--- config.mk ---
export PLATFORM = asap7
export DESIGN_NAME = fxp_accum_quant_flat
export DESIGN_NICKNAME = d
export VERILOG_FILES = /design/src/rtl/fxp_accum_quant_pkg.sv /design/src/rtl/fxp_accum_quant_if.sv /design/src/rtl/fxp_accum_quant_quantizer.sv /design/src/rtl/fxp_accum_quant.sv /design/src/flat_wrapper.sv
export SDC_FILE = /design/constraint.sdc
export NUM_CORES = 1
export LEC_CHECK = 0
export BUFFER_PORTS_ARGS = -buffer_cell BUFx4_ASAP7_75t_R
export CAP_MARGIN = 25
export CORE_MARGIN = 1
export CORE_UTILIZATION = 45
export CORNER = BC
export DETAILED_ROUTE_END_ITERATION = 12
export PLACE_DENSITY = 0.77
export SETUP_SLACK_MARGIN = 50.0
export SLEW_MARGIN = 20
export SYNTH_ARGS = -nofsm -noshare
export SYNTH_HDL_FRONTEND = slang
export SYNTH_HIERARCHICAL = 1
export SYNTH_MINIMUM_KEEP_SIZE = 0
export SYNTH_SLANG_ARGS = --single-unit
--- constraint.sdc ---
# times in ps, capacitances in fF
create_clock -name i_clock -period 340 [get_ports i_clock]
set_input_delay 51 -clock i_clock [delete_from_list [all_inputs] [get_ports i_clock]]
set_output_delay 51 -clock i_clock [all_outputs]
set_load 5 [all_outputs]
--- src/rtl/fxp_accum_quant_pkg.sv ---
// Shared types/constants for the fixed-point accumulator/quantiser.
// Mode word bit positions and encodings.
package fxp_accum_quant_pkg;

  localparam int MODE_RND_BIT = 0;
  localparam int MODE_SAT_BIT = 1;

  typedef logic [1:0] mode_t;

  typedef enum logic {
    RND_TRUNC = 1'b0,
    RND_ROUND = 1'b1
  } rnd_e;

  typedef enum logic {
    OVF_WRAP = 1'b0,
    OVF_SAT  = 1'b1
  } ovf_e;

  localparam mode_t MODE_TRUNC_WRAP = 2'b00;
  localparam mode_t MODE_ROUND_WRAP = 2'b01;
  localparam mode_t MODE_TRUNC_SAT  = 2'b10;
  localparam mode_t MODE_ROUND_SAT  = 2'b11;

endpackage

--- src/rtl/fxp_accum_quant_if.sv ---
// Sample/result bundle of the accumulator/quantiser.
// master: sample source + result sink; slave: the datapath.
interface fxp_accum_quant_if #(
  parameter int NB_IN  = 16,
  parameter int NB_OUT = 11,
  parameter int NB_ACC = 18
);
  import fxp_accum_quant_pkg::*;

  logic              i_clear;
  logic              i_valid;
  logic [NB_IN-1:0]  i_data;
  mode_t             i_mode;
  logic              o_valid;
  logic [NB_ACC-1:0] o_acc_fr;
  logic [NB_OUT-1:0] o_data;
  logic              o_ovf;

  modport master (
    output i_clear, i_valid, i_data, i_mode,
    input  o_valid, o_acc_fr, o_data, o_ovf
  );

  modport slave (
    input  i_clear, i_valid, i_data, i_mode,
    output o_valid, o_acc_fr, o_data, o_ovf
  );

endinterface

--- src/rtl/fxp_accum_quant_quantizer.sv ---
// Combinational re-quantiser S(NB_IN,NBF_IN) -> S(NB_OUT,NBF_OUT).
// Ports: din, mode in; dout, ovf out. Trunc/round, wrap/saturate.
module fxp_quantizer
  import fxp_accum_quant_pkg::*;
#(
  parameter int NB_IN   = 18,
  parameter int NBF_IN  = 14,
  parameter int NB_OUT  = 11,
  parameter int NBF_OUT = 10
) (
  input  logic [NB_IN-1:0]  din,
  input  mode_t             mode,
  output logic [NB_OUT-1:0] dout,
  output logic              ovf
);

  localparam int D      = NBF_IN - NBF_OUT;
  localparam int NB_EXT = NB_IN + 1;
  localparam int NB_SH  = NB_EXT - D;

  logic signed [NB_EXT-1:0] ext;
  logic signed [NB_EXT-1:0] rnd;
  logic        [NB_EXT-1:0] half;
  logic        [NB_SH-1:0]  sh;
  logic [NB_SH-NB_OUT:0]    top;
  logic [NB_OUT-1:0]        sat;

  // Half output LSB; nothing to add when no bits are dropped.
  if (D > 0) begin : g_half
    assign half = NB_EXT'(1) << (D - 1);
  end else begin : g_nohalf
    assign half = '0;
  end

  // One guard bit so rounding the max positive value cannot wrap.
  assign ext = {din[NB_IN-1], din};
  assign rnd = mode[MODE_RND_BIT] ? ext + signed'(half) : ext;
  assign sh  = NB_SH'(rnd >>> D);

  // Dropped MSBs and output sign must all agree.
  assign top = sh[NB_SH-1:NB_OUT-1];
  assign ovf = !((&top) || !(|top));

  assign sat = sh[NB_SH-1] ? {1'b1, {(NB_OUT-1){1'b0}}}
                           : {1'b0, {(NB_OUT-1){1'b1}}};

  assign dout = (ovf && mode[MODE_SAT_BIT]) ? sat
                                            : sh[NB_OUT-1:0];

endmodule

--- src/rtl/fxp_accum_quant.sv ---
// Windowed fixed-point accumulator with run-time re-quantisation.
// Ports: i_clock, i_rst_n (sync, active low); bus (slave) samples/results.
module fxp_accum_quant
  import fxp_accum_quant_pkg::*;
#(
  parameter int NB_IN   = 16,
  parameter int NBF_IN  = 14,
  parameter int N_ACC   = 4,
  parameter int NB_OUT  = 11,
  parameter int NBF_OUT = 10
) (
  input logic               i_clock,
  input logic               i_rst_n,
  fxp_accum_quant_if.slave  bus
);

  localparam int NB_ACC = NB_IN + $clog2(N_ACC);
  localparam int CW     = $clog2(N_ACC);

  logic [CW-1:0]            cnt;
  logic [CW-1:0]            cnt_base;
  logic [CW-1:0]            cnt_nxt;
  logic signed [NB_ACC-1:0] acc;
  logic signed [NB_ACC-1:0] acc_nxt;
  logic signed [NB_ACC-1:0] x;
  logic                     last;
  logic                     done_q;
  mode_t                    mode_q;

  logic [NB_OUT-1:0]        q_data;
  logic                     q_ovf;

  logic                     valid_r;
  logic [NB_ACC-1:0]        acc_fr_r;
  logic [NB_OUT-1:0]        data_r;
  logic                     ovf_r;

  assign x = NB_ACC'(signed'(bus.i_data));

  // A clear restarts counting; a sample in the same cycle opens
  // the new window.
  always_comb begin
    cnt_base = bus.i_clear ? '0 : cnt;
    last     = bus.i_valid && (cnt_base == CW'(N_ACC - 1));
    cnt_nxt  = cnt_base;
    acc_nxt  = acc;
    if (bus.i_valid) begin
      acc_nxt = (cnt_base == '0) ? x : acc + x;
      cnt_nxt = last ? '0 : cnt_base + 1'b1;
    end
  end

  always_ff @(posedge i_clock) begin
    if (!i_rst_n) begin
      cnt    <= '0;
      acc    <= '0;
      done_q <= 1'b0;
      mode_q <= MODE_TRUNC_WRAP;
    end else begin
      cnt    <= cnt_nxt;
      acc    <= acc_nxt;
      done_q <= last;
      if (last) mode_q <= bus.i_mode;
    end
  end

  fxp_quantizer #(
    .NB_IN   (NB_ACC),
    .NBF_IN  (NBF_IN),
    .NB_OUT  (NB_OUT),
    .NBF_OUT (NBF_OUT)
  ) u_quant (
    .din  (acc),
    .mode (mode_q),
    .dout (q_data),
    .ovf  (q_ovf)
  );

  always_ff @(posedge i_clock) begin
    if (!i_rst_n) begin
      valid_r  <= 1'b0;
      acc_fr_r <= '0;
      data_r   <= '0;
      ovf_r    <= 1'b0;
    end else begin
      valid_r <= done_q;
      if (done_q) begin
        acc_fr_r <= acc;
        data_r   <= q_data;
        ovf_r    <= q_ovf;
      end
    end
  end

  assign bus.o_valid  = valid_r;
  assign bus.o_acc_fr = acc_fr_r;
  assign bus.o_data   = data_r;
  assign bus.o_ovf    = ovf_r;

endmodule

--- src/flat_wrapper.sv ---
// flat-port wrapper written by rule: the top's interface ports become plain ports
module fxp_accum_quant_flat import fxp_accum_quant_pkg::*;
#(
  parameter int NB_IN   = 16,
  parameter int NBF_IN  = 14,
  parameter int N_ACC   = 4,
  parameter int NB_OUT  = 11,
  parameter int NBF_OUT = 10
)
  (i_clock, i_rst_n, bus_i_clear, bus_i_valid, bus_i_data, bus_i_mode, bus_o_valid, bus_o_acc_fr, bus_o_data, bus_o_ovf);
  fxp_accum_quant_if #(.NB_IN(NB_IN), .NB_OUT(NB_OUT), .NB_ACC((NB_IN + $clog2(N_ACC)))) bus_i ();
  input logic i_clock;
  input logic i_rst_n;
  input wire logic [$bits(bus_i.i_clear)-1:0] bus_i_clear;
  input wire logic [$bits(bus_i.i_valid)-1:0] bus_i_valid;
  input wire logic [$bits(bus_i.i_data)-1:0] bus_i_data;
  input wire logic [$bits(bus_i.i_mode)-1:0] bus_i_mode;
  output wire logic [$bits(bus_i.o_valid)-1:0] bus_o_valid;
  output wire logic [$bits(bus_i.o_acc_fr)-1:0] bus_o_acc_fr;
  output wire logic [$bits(bus_i.o_data)-1:0] bus_o_data;
  output wire logic [$bits(bus_i.o_ovf)-1:0] bus_o_ovf;
  assign bus_i.i_clear = bus_i_clear;
  assign bus_i.i_valid = bus_i_valid;
  assign bus_i.i_data = bus_i_data;
  assign bus_i.i_mode = bus_i_mode;
  assign bus_o_valid = bus_i.o_valid;
  assign bus_o_acc_fr = bus_i.o_acc_fr;
  assign bus_o_data = bus_i.o_data;
  assign bus_o_ovf = bus_i.o_ovf;
  fxp_accum_quant #(.NB_IN(NB_IN), .NBF_IN(NBF_IN), .N_ACC(N_ACC), .NB_OUT(NB_OUT), .NBF_OUT(NBF_OUT)) u_core (.i_clock(i_clock), .i_rst_n(i_rst_n), .bus(bus_i));
endmodule
--- asap7_excerpts/config.mk ---
# From asap7/config.mk (excerpt)
# The design's config.mk overrides what is set with ?=.
export DONT_USE_CELLS          = *x1p*_ASAP7* *xp*_ASAP7*
export DONT_USE_CELLS          += SDF* ICG*
export IO_PLACER_H             ?= M4
export IO_PLACER_V             ?= M5
export MIN_ROUTING_LAYER       ?= M2
export MIN_CLK_ROUTING_LAYER   ?= M4
export MAX_ROUTING_LAYER       ?= M7
--- asap7_excerpts/tech.lef ---
# From asap7/lef/asap7_tech_1x_201209.lef (excerpt)
LAYER M2
  TYPE ROUTING ;
  DIRECTION HORIZONTAL ;
  WIDTH 0.018 ;
  PITCH 0.045 0.036 ;
END M2
LAYER M3
  TYPE ROUTING ;
  DIRECTION VERTICAL ;
  PITCH 0.036 ;
  WIDTH 0.018 ;
END M3
LAYER M4
  TYPE ROUTING ;
  DIRECTION HORIZONTAL ;
  PITCH 0.048 ;
  WIDTH 0.024 ;
END M4
LAYER M5
  TYPE ROUTING ;
  DIRECTION VERTICAL ;
  PITCH 0.048 ;
  WIDTH 0.024 ;
END M5
LAYER M6
  TYPE ROUTING ;
  DIRECTION HORIZONTAL ;
  PITCH 0.064 ;
  WIDTH 0.032 ;
END M6
LAYER M7
  TYPE ROUTING ;
  DIRECTION VERTICAL ;
  PITCH 0.064 ;
  WIDTH 0.032 ;
  TYPE ROUTING ;
  DIRECTION VERTICAL ;
END M7
# From asap7/lef/asap7sc7p5t_28_R_1x_220121a.lef (excerpt)
SITE asap7sc7p5t
  CLASS CORE ;
  SIZE 0.054 BY 0.270 ;
END asap7sc7p5t
--- asap7_excerpts/setRC.tcl ---
# From asap7/setRC.tcl (excerpt)
# Resistance in kohm and capacitance in fF, per um of wire. Final timing uses extracted values instead.
set_layer_rc -layer M2 -resistance 4.62311E-02 -capacitance 1.84542E-01
set_layer_rc -layer M3 -resistance 3.63251E-02 -capacitance 1.53955E-01
set_layer_rc -layer M4 -resistance 2.03083E-02 -capacitance 1.89434E-01
set_layer_rc -layer M5 -resistance 1.93005E-02 -capacitance 1.71593E-01
set_layer_rc -layer M6 -resistance 1.18619E-02 -capacitance 1.76146E-01
set_layer_rc -layer M7 -resistance 1.25311E-02 -capacitance 1.47030E-01
set_wire_rc -signal -resistance 3.23151E-02 -capacitance 1.73323E-01
set_wire_rc -clock -resistance 5.13971E-02 -capacitance 1.44549E-01
--- asap7_excerpts/cells.lib ---
/* Parts of the Liberty data used for synthesis and timing (excerpt, values as in the source). It
   holds, for a selection of cell families, the type with the most total area after synthesis (run
   1). Some cells of the worst setup path after layout (run 1) are included. Delay tables are given
   for some arcs of that path, cut to the rows and columns near its slews and loads. Of an arc's
   conditions, only those that set its delay on the path are kept. All files have the units and
   conditions of the first. Everything else is left out. */
/* asap7/lib/NLDM/asap7sc7p5t_AO_RVT_FF_nldm_211120.lib.gz */
library (asap7sc7p5t_AO_RVT_FF_nldm_211120) {
  delay_model : table_lookup;
  capacitive_load_unit (1,ff);
  leakage_power_unit : "1pW";
  time_unit : "1ps";
  voltage_unit : "1V";
  nom_temperature : 0;
  nom_voltage : 0.77;
  operating_conditions (PVT_0P77V_0C) {
    process : 1;
    temperature : 0;
    voltage : 0.77;
  }
  lu_table_template (delay_template_7x7_x1) {
    variable_1 : input_net_transition;
    variable_2 : total_output_net_capacitance;
  }
  cell (AO211x2_ASAP7_75t_R) {
    area : 0.23328;
    pin (Y) {
      direction : output;
      function : "(A1 * A2) + (B) + (C)";
      timing () {
        related_pin : "B";
        timing_sense : positive_unate;
        timing_type : combinational;
        when : "(A1 * !A2 * !C)";
        cell_rise (delay_template_7x7_x1) {
          index_1 ("5, 10");
          index_2 ("1.44, 2.88");
          values ( \
            "17.3594, 19.9126", \
            "18.7675, 21.3153" \
          );
        }
      }
    }
    pin (A1) {
      direction : input;
      capacitance : 0.99904;
    }
    pin (A2) {
      direction : input;
      capacitance : 0.946684;
    }
    pin (B) {
      direction : input;
      capacitance : 0.903784;
    }
    pin (C) {
      direction : input;
      capacitance : 0.944065;
    }
  }
}
/* asap7/lib/NLDM/asap7sc7p5t_INVBUF_RVT_FF_nldm_220122.lib.gz */
library (asap7sc7p5t_INVBUF_RVT_FF_nldm_211120) {
  lu_table_template (delay_template_7x7_x1) {
    variable_1 : input_net_transition;
    variable_2 : total_output_net_capacitance;
  }
  cell (INVx1_ASAP7_75t_R) {
    area : 0.04374;
    leakage_power () {
      value : 32.6162;
    }
    pin (Y) {
      direction : output;
      function : "!A";
    }
    pin (A) {
      direction : input;
      capacitance : 0.683716;
    }
  }
  cell (INVx3_ASAP7_75t_R) {
    area : 0.0729;
    pin (Y) {
      direction : output;
      function : "!A";
      timing () {
        related_pin : "A";
        timing_sense : negative_unate;
        timing_type : combinational;
        cell_rise (delay_template_7x7_x1) {
          index_1 ("10, 20, 40");
          index_2 ("5.76, 11.52");
          values ( \
            "9.95335, 15.153", \
            "13.0249, 18.538", \
            "17.4437, 24.6843" \
          );
        }
      }
    }
    pin (A) {
      direction : input;
      capacitance : 1.95945;
    }
  }
}
/* asap7/lib/NLDM/asap7sc7p5t_OA_RVT_FF_nldm_211120.lib.gz */
library (asap7sc7p5t_OA_RVT_FF_nldm_211120) {
  lu_table_template (delay_template_7x7_x1) {
    variable_1 : input_net_transition;
    variable_2 : total_output_net_capacitance;
  }
  cell (OA211x2_ASAP7_75t_R) {
    area : 0.11664;
    leakage_power () {
      value : 109.87;
    }
    pin (Y) {
      direction : output;
      function : "(A1 * B * C) + (A2 * B * C)";
      timing () {
        related_pin : "A2";
        timing_sense : positive_unate;
        timing_type : combinational;
        cell_rise (delay_template_7x7_x1) {
          index_1 ("20, 40, 80");
          index_2 ("1.44, 2.88");
          values ( \
            "22.9453, 25.7867", \
            "27.1119, 30.025", \
            "32.6219, 35.5712" \
          );
        }
      }
    }
    pin (A1) {
      direction : input;
      capacitance : 0.541166;
    }
    pin (A2) {
      direction : input;
      capacitance : 0.570419;
    }
    pin (B) {
      direction : input;
      capacitance : 0.437017;
    }
    pin (C) {
      direction : input;
      capacitance : 0.447261;
    }
  }
}
/* asap7/lib/NLDM/asap7sc7p5t_SIMPLE_RVT_FF_nldm_211120.lib.gz */
library (asap7sc7p5t_SIMPLE_RVT_FF_nldm_250407) {
  lu_table_template (delay_template_7x7) {
    variable_1 : input_net_transition;
    variable_2 : total_output_net_capacitance;
  }
  cell (AND5x2_ASAP7_75t_R) {
    area : 0.2916;
    pin (Y) {
      direction : output;
      function : "(A * B * C * D * E)";
      timing () {
        related_pin : "B";
        timing_sense : positive_unate;
        timing_type : combinational;
        cell_rise (delay_template_7x7) {
          index_1 ("20, 40");
          index_2 ("5.76, 11.52, 23.04");
          values ( \
            "35.407, 44.4743, 60.6563", \
            "39.056, 48.2331, 64.4644" \
          );
        }
      }
    }
    pin (A) {
      direction : input;
      capacitance : 1.08663;
    }
    pin (B) {
      direction : input;
      capacitance : 1.0386;
    }
    pin (C) {
      direction : input;
      capacitance : 1.07039;
    }
    pin (D) {
      direction : input;
      capacitance : 1.03709;
    }
    pin (E) {
      direction : input;
      capacitance : 1.02537;
    }
  }
  cell (NAND2x1_ASAP7_75t_R) {
    area : 0.08748;
    cell_leakage_power : 73.0228;
    leakage_power () {
      value : 73.0228;
    }
    pin (Y) {
      direction : output;
      function : "(!A) + (!B)";
    }
    pin (A) {
      direction : input;
      capacitance : 1.07898;
    }
    pin (B) {
      direction : input;
      capacitance : 1.08055;
    }
  }
  cell (XNOR2x2_ASAP7_75t_R) {
    area : 0.16038;
    cell_leakage_power : 154.365;
    leakage_power () {
      value : 154.365;
    }
    pin (Y) {
      direction : output;
      function : "(A * B) + (!A * !B)";
    }
    pin (A) {
      direction : input;
      capacitance : 1.08224;
    }
    pin (B) {
      direction : input;
      capacitance : 1.01434;
    }
  }
}
/* asap7/lib/NLDM/asap7sc7p5t_SEQ_RVT_FF_nldm_220123.lib */
library (asap7sc7p5t_SEQ_RVT_FF_nldm_220123) {
  cell (DFFHQNx1_ASAP7_75t_R) {
    area : 0.2916;
    leakage_power () {
      value : 150.698;
    }
    pin (QN) {
      direction : output;
      function : "IQN";
    }
    pin (CLK) {
      direction : input;
      capacitance : 0.52201;
    }
    pin (D) {
      direction : input;
      capacitance : 0.62135;
    }
    ff (IQN,IQNN) {
      clocked_on : "CLK";
      next_state : "!D";
    }
  }
}
# --- The excerpt's cells in the synthesized netlist (run 1) ---
synth_cell_usage:
  columns: ["lib_cell", "n", "total_area_um2"]
  rows:
  - ["DFFHQNx1", 54, 15.746]
  - ["OA211x2", 57, 6.648]
  - ["NAND2x1", 40, 3.499]
  - ["INVx1", 62, 2.712]
  - ["XNOR2x2", 16, 2.566]
  - ["AO211x2", 8, 1.866]
  - ["AND5x2", 2, 0.583]
  - ["INVx3", 2, 0.146]
  - ["other types (40)", 289, 30.122]
  - ["all cells", 530, 63.890]

# --- Cell delays on the worst setup path of the routed design (run 1) ---
# Extracted parasitics: loads include the wires, and delays are computed at the effective capacitance, not at the whole load.
layout_path_start:
  path_type: "reg-to-reg"
  launch_clk_at_ps: 47.2
layout_path_arcs:
  columns: ["lib_cell", "pins", "edges", "wire_delay_in_ps", "input_slew_ps", "fanout", "load_cap_fF", "arc_delay_ps"]
  rows:
  - ["DFFHQNx2", "CLK to QN", "rise to fall", 0.0, 24.3, 4, 5.82, 55.4]
  - ["INVx3", "A to Y", "fall to rise", 0.9, 29.5, 8, 6.84, 15.9]
  - ["AND5x2", "B to Y", "rise to rise", 1.2, 21.7, 10, 10.19, 41.8]
  - ["AND5x2", "C to Y", "rise to rise", 1.4, 40.8, 6, 4.94, 38.7]
  - ["AND3x1", "B to Y", "rise to rise", 0.3, 23.0, 11, 7.43, 39.2]
  - ["OA211x2", "A2 to Y", "rise to rise", 0.9, 49.8, 1, 0.95, 27.4]
  - ["AO211x2", "B to Y", "rise to rise", 0.1, 9.3, 1, 0.61, 17.1]
  - ["OR2x2", "B to Y", "rise to rise", 0.0, 8.0, 1, 0.61, 13.1]
  - ["OA211x2", "C to Y", "rise to rise", 0.0, 9.3, 1, 0.73, 19.4]
layout_path_end:
  arrival_ps: 320.2
  required_time_ps: 379.5
  setup_slack_ps: 59.3

==> summary.txt, run 1 <==
Run status
  – Run status: completed

Global route
  – Via count of the first global-routing pass: 4495
  – GR Util All Layers: 0.07910
  – Global-route wire length before repair: 2032 µm
  – Maximum number of pins on one net before global-route repair: 57
  – Sum of overflow across all layers after global routing: 0

Layout
  – Count of fill cells added during filler insertion: 706
  – Share of post-route cells with drive strength above 1: 0.4403
  – Nets@finish: 583
  – Register Area: 15.76 µm²
  – Area taken by multi-input logic gates: 41.90 µm²
  – Count of non-filler cells in the finished layout: 647
  – ANT cells: 0
  – Leading cell type in the layout, fill and taps excluded: INVx1_ASAP7_75t_R
  – Layout overhead on the synthesized area: 10.25%
  – Total non-filler cell area in the finished layout: 70.44 µm²
  – Commonest cells after routing, fill and taps aside: INVx1_ASAP7_75t_R (62), BUFx4_ASAP7_75t_R (57), OA211x2_ASAP7_75t_R (57)

STA
  – Final min period: 280.7 ps
  – Hold Fails Final Rpt: 0
  – Pin slew with the least headroom to its limit: 141.3 ps
  – Unrepaired setup endpoints after global routing: no
  – Clock Skews: 3.266 ps
  – Setup TNS after final layout: 0 ps
  – Smallest hold slack: 23.70 ps
  – Top achievable clock speed: 3562 MHz
  – Final period utilization: 0.8256
  – Worst slew slack as a fraction of its limit: 0.5586
  – # setup viols final: 0
  – Max-slew violations: 0

Clocking
  – Clk slew on worst S/H paths: 24 ps
  – H-tree Lvls: 2
  – Number of setup buffers added after CTS: 0
  – Maximum buffer depth of the clock tree: 2
  – TritonCTS Buffers: 5
  – Insertion delay to the later sink of the worst-skew pair: 47 ps
  – Cts hold-fix bufs: 0
  – Count of cells resized by post-cts repair: 0
  – Clock sinks: 54
  – Clock tree from TritonCTS: done
  – CTS root buf: BUFx4_ASAP7_75t_R

Worst hold path
  – Worst Hold Path EP: u_core/cnt[1]$_SDFF_PN0_
  – Hold path cells: 3
  – Worst hold path startpoint: bus_i_clear
  – Worst hold path class: in2reg

Power and ir drop
  – Leakage dissipation: 47.14 nW
  – Power density relative to cell area: 8287 mW/mm²
  – VDD IR max: 3392 µV

Setup path
  – Endpoint of the most critical register-to-register path: u_core/bus.o_data[5]$_SDFFE_PN0P_
  – Worst flop-to-flop path startpoint: u_core/acc[4]$_SDFFE_PN0P_
  – Critical path capture point type: flop
  – Max incr delay on CP: 55 ps
  – WS Path Type: reg2reg
  – Arrival time reported for the critical path endpoint: 320 ps
  – Critical Path Slowest Stage Cell: DFFHQNx2_ASAP7_75t_R
  – Crit path launch type: flop
  – Reg2Reg Setup Slack: 59 ps
  – Cell-by-cell listing of the critical path: INVx3 > AND5x2 > AND5x2 > AND3x1 > OA211x2 > AO211x2 > OR2x2 > OA211x2
  – Biggest fanout along the worst timing path: 11
  – Cell count of the worst reg-to-reg path: 8
  – Critical path data required time: 379 ps

Floorplanning
  – Width of the chip: 13.92 µm
  – Core area: 137.9 µm²
  – Die Area: 193.6 µm²
  – Vertical die dimension: 13.92 µm
  – Number of top-level design ports: 53
  – Initial Utilization: 0.4632
  – Std cell rows: 43

Logic synthesis
  – Post-synthesis sequential element count: 54
  – Simple-gate share of the synthesized area: 0.2510
  – Parity-gate share of the synthesized area counting xor and xnor cells: 0.06846
  – Part of the Yosys area used for sequential elements: 0.2465
  – Asr flop ratio synth: 0
  – Post-synthesis instance total: 530
  – Yosys Warn Count: 34
  – Cell variety after synth: 48
  – Synth Net Count: 553
  – Main combinational cell family by area after synthesis: compound AO/OA/AOI/OAI gates
  – Compound-gate portion of the synthesized area: 0.3206
  – Post-synthesis area per instance: 0.1205 µm²
  – Post-Synthesis Cell Area: 63.89 µm²
  – Most common flop cell mapped by yosys: DFFHQNx1_ASAP7_75t_R
  – Adder-Cell Fraction of Synth Area: 0.01552

Placed design
  – RePlAce Congestion: 0.5338
  – Count of input and output buffers: 52
  – Final HPWL DP: 935.8 µm
  – Placed instance count: 639
  – Post-Place Cell Area: 69.39 µm²

Detailed routing
  – Avg Vias per Cell: 7.357
  – Detail Route Antenna Nets: 0
  – Drt pass-1 iters: 4
  – Routed WL: 1242 µm
  – Average wire per standard cell: 1.920 µm
  – Total via count in the routed design: 4760
  – DRC: 0
  – Drt initial violations: 138

Run
  – Max-Cap Viols: 0
worst max-delay path: cells and delay by family (launching register included):
family | cells | cell delay, ps
AOI/OAI and AO/OA | 3 | 64
buffers and inverters | 1 | 16
DFF | 1 | 55
and+or+nand+nor | 4 | 133
worst max path at each step:
stage / from / to / cells past startpoint
global placement: bus_i_data[0] / u_core/acc[14]$_SDFFE_PN0P_ / 10
finish: u_core/acc[4]$_SDFFE_PN0P_ / u_core/bus.o_data[5]$_SDFFE_PN0P_ / 8
CTS: u_core/acc[4]$_SDFFE_PN0P_ / u_core/bus.o_data[6]$_SDFFE_PN0P_ / 8
floorplan: u_core/acc[0]$_SDFFE_PN0P_ / u_core/acc[14]$_SDFFE_PN0P_ / 11
detailed placement: bus_i_data[0] / u_core/acc[14]$_SDFFE_PN0P_ / 10
global route: u_core/acc[4]$_SDFFE_PN0P_ / u_core/bus.o_data[5]$_SDFFE_PN0P_ / 8
per-stage QoR:
stage / worst slack (ps) / power, mW / util
after floorplan: 70.03 / 0.4341 / -
after global placement: 50.88 / 0.4541 / 0.5020
after detailed placement: 48.46 / 0.4572 / 0.5031
after CTS: 52.89 / 0.5861 / 0.5105
after global routing: 52.74 / 0.6015 / 0.5107
final: 59.30 / 0.5837 / 0.5107
cells in the mapped netlist, types with 4 or more instances:
cell / number / area share
OR4x1_ASAP7_75t_R: 7 / 0.011
AO22x1_ASAP7_75t_R: 5 / 0.010
OA211x2_ASAP7_75t_R: 57 / 0.10
NOR2x1_ASAP7_75t_R: 8 / 0.011
OR3x1_ASAP7_75t_R: 16 / 0.022
NAND3x1_ASAP7_75t_R: 5 / 0.013
INVx2_ASAP7_75t_R: 10 / 0.0091
OAI21x1_ASAP7_75t_R: 12 / 0.022
AO21x1_ASAP7_75t_R: 29 / 0.040
XOR2x2_ASAP7_75t_R: 8 / 0.020
XNOR2x2_ASAP7_75t_R: 16 / 0.040
AND3x1_ASAP7_75t_R: 28 / 0.038
AO221x1_ASAP7_75t_R: 4 / 0.0091
MAJx2_ASAP7_75t_R: 6 / 0.012
DFFHQNx1_ASAP7_75t_R: 54 / 0.25
AO211x2_ASAP7_75t_R: 8 / 0.029
OR2x2_ASAP7_75t_R: 15 / 0.021
AND2x2_ASAP7_75t_R: 23 / 0.031
NAND2x1_ASAP7_75t_R: 40 / 0.055
OA31x2_ASAP7_75t_R: 4 / 0.014
BUFx2_ASAP7_75t_R: 25 / 0.029
AOI21x1_ASAP7_75t_R: 9 / 0.016
INVx1_ASAP7_75t_R: 62 / 0.042
OA21x2_ASAP7_75t_R: 20 / 0.032
AO32x1_ASAP7_75t_R: 4 / 0.0073
AND4x1_ASAP7_75t_R: 16 / 0.026
final cells by class:
class	instances	area share
timing repair buffer	55	0.07990
inverter	76	0.05134
clock buffer	6	0.008901
sequential	54	0.2238
clock inverter	2	0.005589
multi-input combinational	368	0.5949
tap	86	0.03560
state kept, by name (all words and copies together), names as in the netlist:
| name | flops |
|---|---|
| u_core/cnt | 2 |
| u_core/bus.o_valid | 1 |
| u_core/bus.o_ovf | 1 |
| u_core/done_q | 1 |
| u_core/bus.o_acc_fr | 18 |
| u_core/mode_q | 2 |
| u_core/acc | 18 |
| u_core/bus.o_data | 11 |
where the power goes:
| group | switching (mW) | leakage, nW | internal [mW] |
|---|---|---|---|
| sequential | 0.0107 | 8.88 | 0.247 |
| clock | 0.0873 | 0.610 | 0.0474 |
| combinational | 0.0995 | 37.7 | 0.0916 |
| total | 0.198 | 47.1 | 0.386 |
metal layers:
metal  vias to the layer above  routed length (µm)  track usage
M6                           0                   0            0
M1                        1932                   -            -
M3                         235                 635       0.1665
M4                          32                 107      0.02565
M7                           -                   0            0
M5                           0                  26      0.01841
M2                        2561                 472       0.1723
cell families after synthesis:
group,count (synthesis)
buffers and inverters,108
xor gates and xnor gates,27
AOI/OAI and AO/OA,167
adders and majority gates,7
and+or+nand+nor,167
DFF,54
Note: power is estimated with default switching activity, not from simulation.
==> run 2: changes to the inputs <==
--- a/config.mk
+++ b/config.mk
@@ -11,7 +11,7 @@
 export CORE_UTILIZATION = 45
 export CORNER = BC
 export DETAILED_ROUTE_END_ITERATION = 12
-export PLACE_DENSITY = 0.77
+export PLACE_DENSITY = 0.79
 export SETUP_SLACK_MARGIN = 50.0
 export SLEW_MARGIN = 20
 export SYNTH_ARGS = -nofsm -noshare
==> constraint.sdc (replaced) <==
# times in ps, capacitances in fF
create_clock -name i_clock -period 250 [get_ports i_clock]
set_input_delay 37.5 -clock i_clock [delete_from_list [all_inputs] [get_ports i_clock]]
set_output_delay 37.5 -clock i_clock [all_outputs]
set_load 5 [all_outputs]
==> run 2 against run 1 <==
Effect of this change:
- via count rose by 9.5%
- core utilization grew 5.5 points
- non-clock buffer count increased by 68
- clock power grew 34%
- routed wire length is 8.5% higher
- die area unchanged
- first-iteration DRC count is 25% lower
- total power rose by 45%
- final cell count is 11% higher
- hold slack worse by 12 ps
- sequential share of layout area decreased by 2.1 points
- setup slack worse by 50 ps
==> summary.txt, run 2 (synthesized netlist as in run 1, its figures left out) <==
Run status
  – Run status: completed

Setup path
  – Critical path data required time: 295 ps
  – WS Path Type: reg2reg
  – Arrival time reported for the critical path endpoint: 285 ps
  – Crit path launch type: flop
  – Critical path capture point type: flop
  – Cell repeated most along the worst path: OA211x2_ASAP7_75t_R
  – Kind of cell with the highest combined delay on the critical path: compound AO/OA/AOI/OAI gates
  – CP Buf/Inv Count: 2
  – Biggest fanout along the worst timing path: 8
  – Cell-by-cell listing of the critical path: INVx1 > AND5x2 > BUFx6f > AO31x2 > OAI21x1 > OA211x2 > OR4x1 > OR2x2 > OA211x2
  – Max incr delay on CP: 41 ps
  – Critical Path Slowest Stage Cell: DFFHQNx1_ASAP7_75t_R

STA
  – Max-slew violations: 0
  – Top achievable clock speed: 4161 MHz
  – # setup viols final: 0
  – Hold Fails Final Rpt: 0
  – Unrepaired setup endpoints after global routing: yes
  – Pin slew with the least headroom to its limit: 102.4 ps
  – Final min period: 240.4 ps
  – Worst slew slack as a fraction of its limit: 0.6799
  – Final period utilization: 0.9614
  – Smallest hold slack: 11.53 ps
  – Clock Skews: 3.245 ps

Global route
  – GR Util All Layers: 0.08458
  – Sum of overflow across all layers after global routing: 0
  – Via count of the first global-routing pass: 4982
  – Maximum number of pins on one net before global-route repair: 33
  – Global-route wire length before repair: 2218 µm

Floorplanning
  – Vertical die dimension: 13.92 µm
  – Die Area: 193.6 µm²
  – Initial Utilization: 0.4632
  – Width of the chip: 13.92 µm
  – Core area: 137.9 µm²
  – Std cell rows: 43
  – Number of top-level design ports: 53

Clocking
  – Clock tree from TritonCTS: done
  – TritonCTS Buffers: 5
  – H-tree Lvls: 2
  – Clk slew on worst S/H paths: 24 ps
  – Insertion delay to the later sink of the worst-skew pair: 46 ps
  – Clock sinks: 54
  – Maximum buffer depth of the clock tree: 2
  – CTS root buf: BUFx4_ASAP7_75t_R

Detailed routing
  – Drt pass-1 iters: 4
  – M4 WL: 134 µm
  – Average wire per standard cell: 1.879 µm
  – Routed WL: 1347 µm
  – Detail Route Antenna Nets: 0
  – M3 wirelength from detailed routing: 695 µm
  – DRC: 0
  – Avg Vias per Cell: 7.271
  – Drt initial violations: 103
  – M2 WL: 490 µm
  – Total via count in the routed design: 5213

Power and ir drop
  – Switching Fraction: 0.3313
  – Relative contribution of the clock network to total power: 0.214
  – Part of the total power dissipated in sequential elements: 0.409
  – Total internal power: 565.9 µW
  – Net load switching power: 280.4 µW
  – Leakage dissipation: 55.30 nW
  – VDD IR max: 4389 µV
  – Fraction of power consumed by combinational cells: 0.377
  – Design Power: 846.4 µW
  – Power density relative to cell area: 10860 mW/mm²

Layout
  – Nets@finish: 653
  – Count of fill cells added during filler insertion: 688
  – ANT cells: 0
  – Share of post-route cells with drive strength above 1: 0.5198
  – Commonest cells after routing, fill and taps aside: BUFx3_ASAP7_75t_R (63), INVx1_ASAP7_75t_R (60), BUFx4_ASAP7_75t_R (57), OA211x2_ASAP7_75t_R (57), DFFHQNx1_ASAP7_75t_R (50)
  – Leading cell type in the layout, fill and taps excluded: BUFx3_ASAP7_75t_R
  – Area taken by multi-input logic gates: 43.00 µm²
  – Layout overhead on the synthesized area: 22.02%
  – Fraction of the core area covered by cells at the end of the flow: 0.5652
  – Register Area: 15.80 µm²

Placed design
  – Count of input and output buffers: 52
  – Final HPWL DP: 1022 µm
  – RePlAce Congestion: 0.5657

Run
  – Max-Cap Viols: 0

Worst hold path
  – Worst hold path class: in2reg
-- run 2: changes by cell type in the layout (fill, tap and decap cells not counted), moves of 2 or more --
cell	change
BUFx3_ASAP7_75t_R	+61
AND3x4_ASAP7_75t_R	+3
AND3x1_ASAP7_75t_R	-4
AND2x4_ASAP7_75t_R	+2
AND2x2_ASAP7_75t_R	-2
BUFx6f_ASAP7_75t_R	+7
DFFHQNx2_ASAP7_75t_R	+3
INVx2_ASAP7_75t_R	+2
INVx1_ASAP7_75t_R	-2
DFFHQNx1_ASAP7_75t_R	-3
-- run 2: metal layers --
| metal | GRT usage | vias to the layer above | part of all wire |
|---|---|---|---|
| M7 | 0 | - | 0 |
| M6 | 0 | 0 | 0 |
| M5 | 0.01498 | 0 | 0.020 |
| M4 | 0.02154 | 34 | 0.099 |
| M3 | 0.1830 | 290 | 0.52 |
| M2 | 0.1875 | 2814 | 0.36 |
| M1 | - | 2075 | - |
-- run 2: cell type report --
cell class,instances,share of cell area
Sequential cell,54,0.2027
Clock inverter,2,0.005050
Clock buffer,6,0.008042
Multi-Input combinational cell,370,0.5515
Inverter,76,0.04676
Timing Repair Buffer,123,0.1537
Tap cell,86,0.03217
-- run 2: tightest hold or removal path, delay by kind of cell --
kind	cells	cell delay (ps)
buffers and inverters	2	23
AND/OR/NAND/NOR	1	10
-- run 2: path summary, 6_finish.rpt --
path	from	to	slack, ps	cells after the start
setup reg to reg	u_core/mode_q[0]$_SDFFE_PN0P_	u_core/bus.o_data[0]$_SDFFE_PN0P_	10	9
hold reg to reg	u_core/bus.o_data[8]$_SDFFE_PN0P_	u_core/bus.o_data[8]$_SDFFE_PN0P_	52	2
hold / removal	bus_i_clear	u_core/cnt[1]$_SDFF_PN0_	12	3
setup / recovery	u_core/mode_q[0]$_SDFFE_PN0P_	u_core/bus.o_data[0]$_SDFFE_PN0P_	10	9
-- run 2: power by group through the flow --
stage	clock (mW)	combinational, mW	sequential (mW)
floorplan	0	0.231	0.362
global placement	0	0.292	0.359
detailed placement	0	0.296	0.359
CTS	0.183	0.310	0.346
global route	0.191	0.331	0.347
finish	0.181	0.319	0.346
-- run 2: timing repair --
action / 4_1_cts / 5_1_grt
resized for setup: 11 / 5
pin swaps: 33 / 28
setup endpoints to repair: 26 / 26
gates cloned: 2 / 0
hold buffers: 0 / 0
setup buffers: 19 / 3
-- run 2: per-stage QoR --
step / setup slack (ps) / cell area (µm²) / std cells / setup TNS, ps
floorplan: -10.57 / 64.22 / 530 / -98.84
global placement: -12.30 / 73.73 / 685 / -25.82
detailed placement: -13.87 / 73.73 / 685 / -51.68
CTS: 11.66 / 77.38 / 714 / 0
global route: 1.800 / 77.96 / 717 / 0
finish: 9.646 / 77.96 / 717 / 0
==> run 3: changes to the inputs <==
--- a/config.mk
+++ b/config.mk
@@ -5,6 +5,7 @@
 export SDC_FILE = /design/constraint.sdc
 export NUM_CORES = 1
 export LEC_CHECK = 0
+export ABC_AREA = 1
 export BUFFER_PORTS_ARGS = -buffer_cell BUFx4_ASAP7_75t_R
 export CAP_MARGIN = 25
 export CORE_MARGIN = 1
==> run 3 against run 2 <==
Effect of this change:
- via count fell by 4.8%
- routed wire length is 0.30% lower
- total power decreased by 0.34%
- final cell count increased by 7.8%
- critical path depth increased by 5
- cell area up 3.2%
- clock power fell by 7%
- hold slack lost 1.7 ps
- combinational power increased by 3%
- synthesized area grew 1.4%
==> summary.txt, run 3 <==
Setup path
  – WS Path Type: reg2reg
  – Cell count of the worst reg-to-reg path: 14
  – Critical path capture point type: flop
  – Reg2Reg Setup Slack: 0.2 ps
  – Crit path launch: u_core/acc[7]$_SDFFE_PN0P_
  – Biggest fanout along the worst timing path: 5
  – Arrival time reported for the critical path endpoint: 288 ps
  – Worst flop-to-flop path startpoint: u_core/acc[7]$_SDFFE_PN0P_
  – Endpoint of the most critical register-to-register path: u_core/bus.o_data[10]$_SDFFE_PN0P_
  – Crit path launch type: flop
  – Critical path data required time: 288 ps
  – Worst setup path endpoint: u_core/bus.o_data[10]$_SDFFE_PN0P_

Layout
  – Register Area: 15.78 µm²
  – Layout overhead on the synthesized area: 24.20%
  – Count of non-filler cells in the finished layout: 773
  – Count of fill cells added during filler insertion: 733
  – Area taken by multi-input logic gates: 43.99 µm²
  – Commonest cells after routing, fill and taps aside: INVx1_ASAP7_75t_R (80), NAND2x1_ASAP7_75t_R (80), BUFx3_ASAP7_75t_R (67)
  – Nets@finish: 707
  – Fraction of the core area covered by cells at the end of the flow: 0.5674
  – ANT cells: 0
  – Share of post-route cells with drive strength above 1: 0.4248

Detailed routing
  – Average wire per standard cell: 1.737 µm
  – Drt pass-1 iters: 4
  – Detail Route Antenna Nets: 0
  – Routed WL: 1343 µm
  – Drt initial violations: 66
  – Total via count in the routed design: 4961
  – Avg Vias per Cell: 6.418
  – DRC: 0

Power and ir drop
  – VDD IR max: 3513 µV
  – Design Power: 843.6 µW
  – Power density relative to cell area: 10490 mW/mm²
  – Leakage dissipation: 55.95 nW

STA
  – Top achievable clock speed: 4004 MHz
  – Max-slew violations: 0
  – Slack of the critical path: 0.2190 ps
  – Pin slew with the least headroom to its limit: 76.53 ps
  – Setup TNS after final layout: 0 ps
  – # setup viols final: 0
  – Final min period: 249.8 ps
  – Worst slew slack as a fraction of its limit: 0.7609
  – Unrepaired setup endpoints after global routing: yes
  – Clock Skews: 3.089 ps
  – Final period utilization: 0.9991
  – Hold Fails Final Rpt: 0

Logic synthesis
  – Post-synthesis cell type with the largest combined area: DFFHQNx1_ASAP7_75t_R
  – Cell variety after synth: 36
  – Synth top area cells: DFFHQNx1_ASAP7_75t_R (24%), NAND2x1_ASAP7_75t_R (12%), OAI21x1_ASAP7_75t_R (7.9%)
  – Post-synthesis instance total: 568
  – Post-Synthesis Cell Area: 64.76 µm²
  – Most common flop cell mapped by yosys: DFFHQNx1_ASAP7_75t_R
  – Post-synth top area share: 0.2431
  – Asr flop ratio synth: 0
  – Synth Net Count: 591
  – Commonest cells in the synthesized netlist: INVx1_ASAP7_75t_R (98), NAND2x1_ASAP7_75t_R (91), DFFHQNx1_ASAP7_75t_R (54), OAI21x1_ASAP7_75t_R (44), AOI21x1_ASAP7_75t_R (43)
  – Post-synthesis sequential element count: 54
  – Post-synthesis area per instance: 0.1140 µm²
  – Part of the Yosys area used for sequential elements: 0.2431
  – Yosys Warn Count: 34
  – Top-count cell post-synth: INVx1_ASAP7_75t_R

Clocking
  – H-tree Lvls: 2
  – Clock tree from TritonCTS: done
  – Cts hold-fix bufs: 0
  – Clock sinks: 54
  – Clk slew on worst S/H paths: 22 ps
  – Insertion delay to the later sink of the worst-skew pair: 46 ps
  – Maximum buffer depth of the clock tree: 2
  – CTS root buf: BUFx4_ASAP7_75t_R
  – TritonCTS Buffers: 5

Placed design
  – Count of input and output buffers: 52
  – Placement Setup Slack: -2.935 ps
  – RePlAce Congestion: 0.5409
  – Placed instance count: 722
  – Final HPWL DP: 1038 µm

Floorplanning
  – Core area: 141.8 µm²
  – Width of the chip: 14.00 µm
  – Number of top-level design ports: 53
  – Std cell rows: 44
  – Initial Utilization: 0.4568
  – Vertical die dimension: 14.00 µm
  – Die Area: 195.9 µm²

Global route
  – Maximum number of pins on one net before global-route repair: 43
  – GR Util All Layers: 0.08703
  – Via count of the first global-routing pass: 4863
  – Sum of overflow across all layers after global routing: 0
  – Global-route wire length before repair: 2219 µm

Run
  – Max-Cap Viols: 0

Worst hold path
  – Worst hold path class: in2reg

Run status
  – Run status: completed
==> run 3: per-layer routing <==
metal | global-route usage | wire length [µm] | vias to the layer above
M1 | - | - | 2028
M2 | 0.1864 | 488 | 2657
M3 | 0.1930 | 724 | 244
M4 | 0.02033 | 103 | 32
M5 | 0.01804 | 27 | 0
M6 | 0 | 0 | 0
M7 | 0 | 0 | -
==> run 3: critical path, stage by stage, from the launching register on <==
cell and delay [ps]:
DFFHQNx1_ASAP7_75t_R 45, INVx2_ASAP7_75t_R 10, BUFx3_ASAP7_75t_R 19, AND3x1_ASAP7_75t_R 15, NAND2x1_ASAP7_75t_R 12, NOR2x2_ASAP7_75t_R 17
NAND2x2_ASAP7_75t_R 18, NAND2x2_ASAP7_75t_R 9, NAND2x1_ASAP7_75t_R 12, OAI21x1_ASAP7_75t_R 9, AOI21x1_ASAP7_75t_R 21, BUFx3_ASAP7_75t_R 19
NAND2x1_ASAP7_75t_R 6, NAND2x1_ASAP7_75t_R 7, OA211x2_ASAP7_75t_R 19
==> run 3: power by group <==
group	internal, mW	switching (mW)	leakage [nW]
Clock	0.0609	0.108	0.516
Combinational	0.143	0.187	46.5
Sequential	0.335	0.00903	8.93
Total	0.539	0.304	55.9
==> run 3: how the worst min path moves through the flow <==
stage	from	endpoint	slack [ps]	depth (start not counted)
after floorplan	i_rst_n	u_core/done_q$_SDFF_PN0_	40	1
after global placement	u_core/mode_q[1]$_SDFFE_PN0P_	u_core/mode_q[1]$_SDFFE_PN0P_	44	2
after detailed placement	u_core/mode_q[1]$_SDFFE_PN0P_	u_core/mode_q[1]$_SDFFE_PN0P_	45	2
after CTS	bus_i_mode[1]	u_core/mode_q[1]$_SDFFE_PN0P_	9	2
after global routing	bus_i_mode[1]	u_core/mode_q[1]$_SDFFE_PN0P_	8	2
final	bus_i_mode[1]	u_core/mode_q[1]$_SDFFE_PN0P_	10	2
==> run 3: area by class of cell <==
cell class | count | area share
Timing Repair Buffer | 126 | 0.1515
Sequential cell | 54 | 0.1961
Multi-Input combinational cell | 389 | 0.5469
Tap cell | 88 | 0.03190
Clock inverter | 1 | 0.0009063
Inverter | 108 | 0.06453
Clock buffer | 7 | 0.008157
==> run 3: logic make-up after synthesis <==
logic type | count (synthesis) | share of synthesized area
adders and majority gates | 4 | 0.009230
DFF | 54 | 0.2431
buffers and inverters | 127 | 0.1009
AOI/OAI and AO/OA | 165 | 0.2877
xor gates and xnor gates | 30 | 0.07564
and+or+nand+nor | 188 | 0.2834
==> run 3: per-stage QoR <==
stage | hold WS [ps] | area, µm²
5_1_grt | 7.691 | 80.44
2_1_floorplan | 40.36 | 65.16
6_report | 9.833 | 80.44
3_5_place_dp | 44.57 | 74.37
4_1_cts | 8.681 | 79.15
3_3_place_gp | 43.90 | 74.37
==> run 3: timing repair <==
item | CTS | global route
pin swaps | 39 | 37
setup endpoints to repair | 24 | 25
resized for setup | 22 | 6
cloned | 2 | 0
setup buffers | 30 | 11
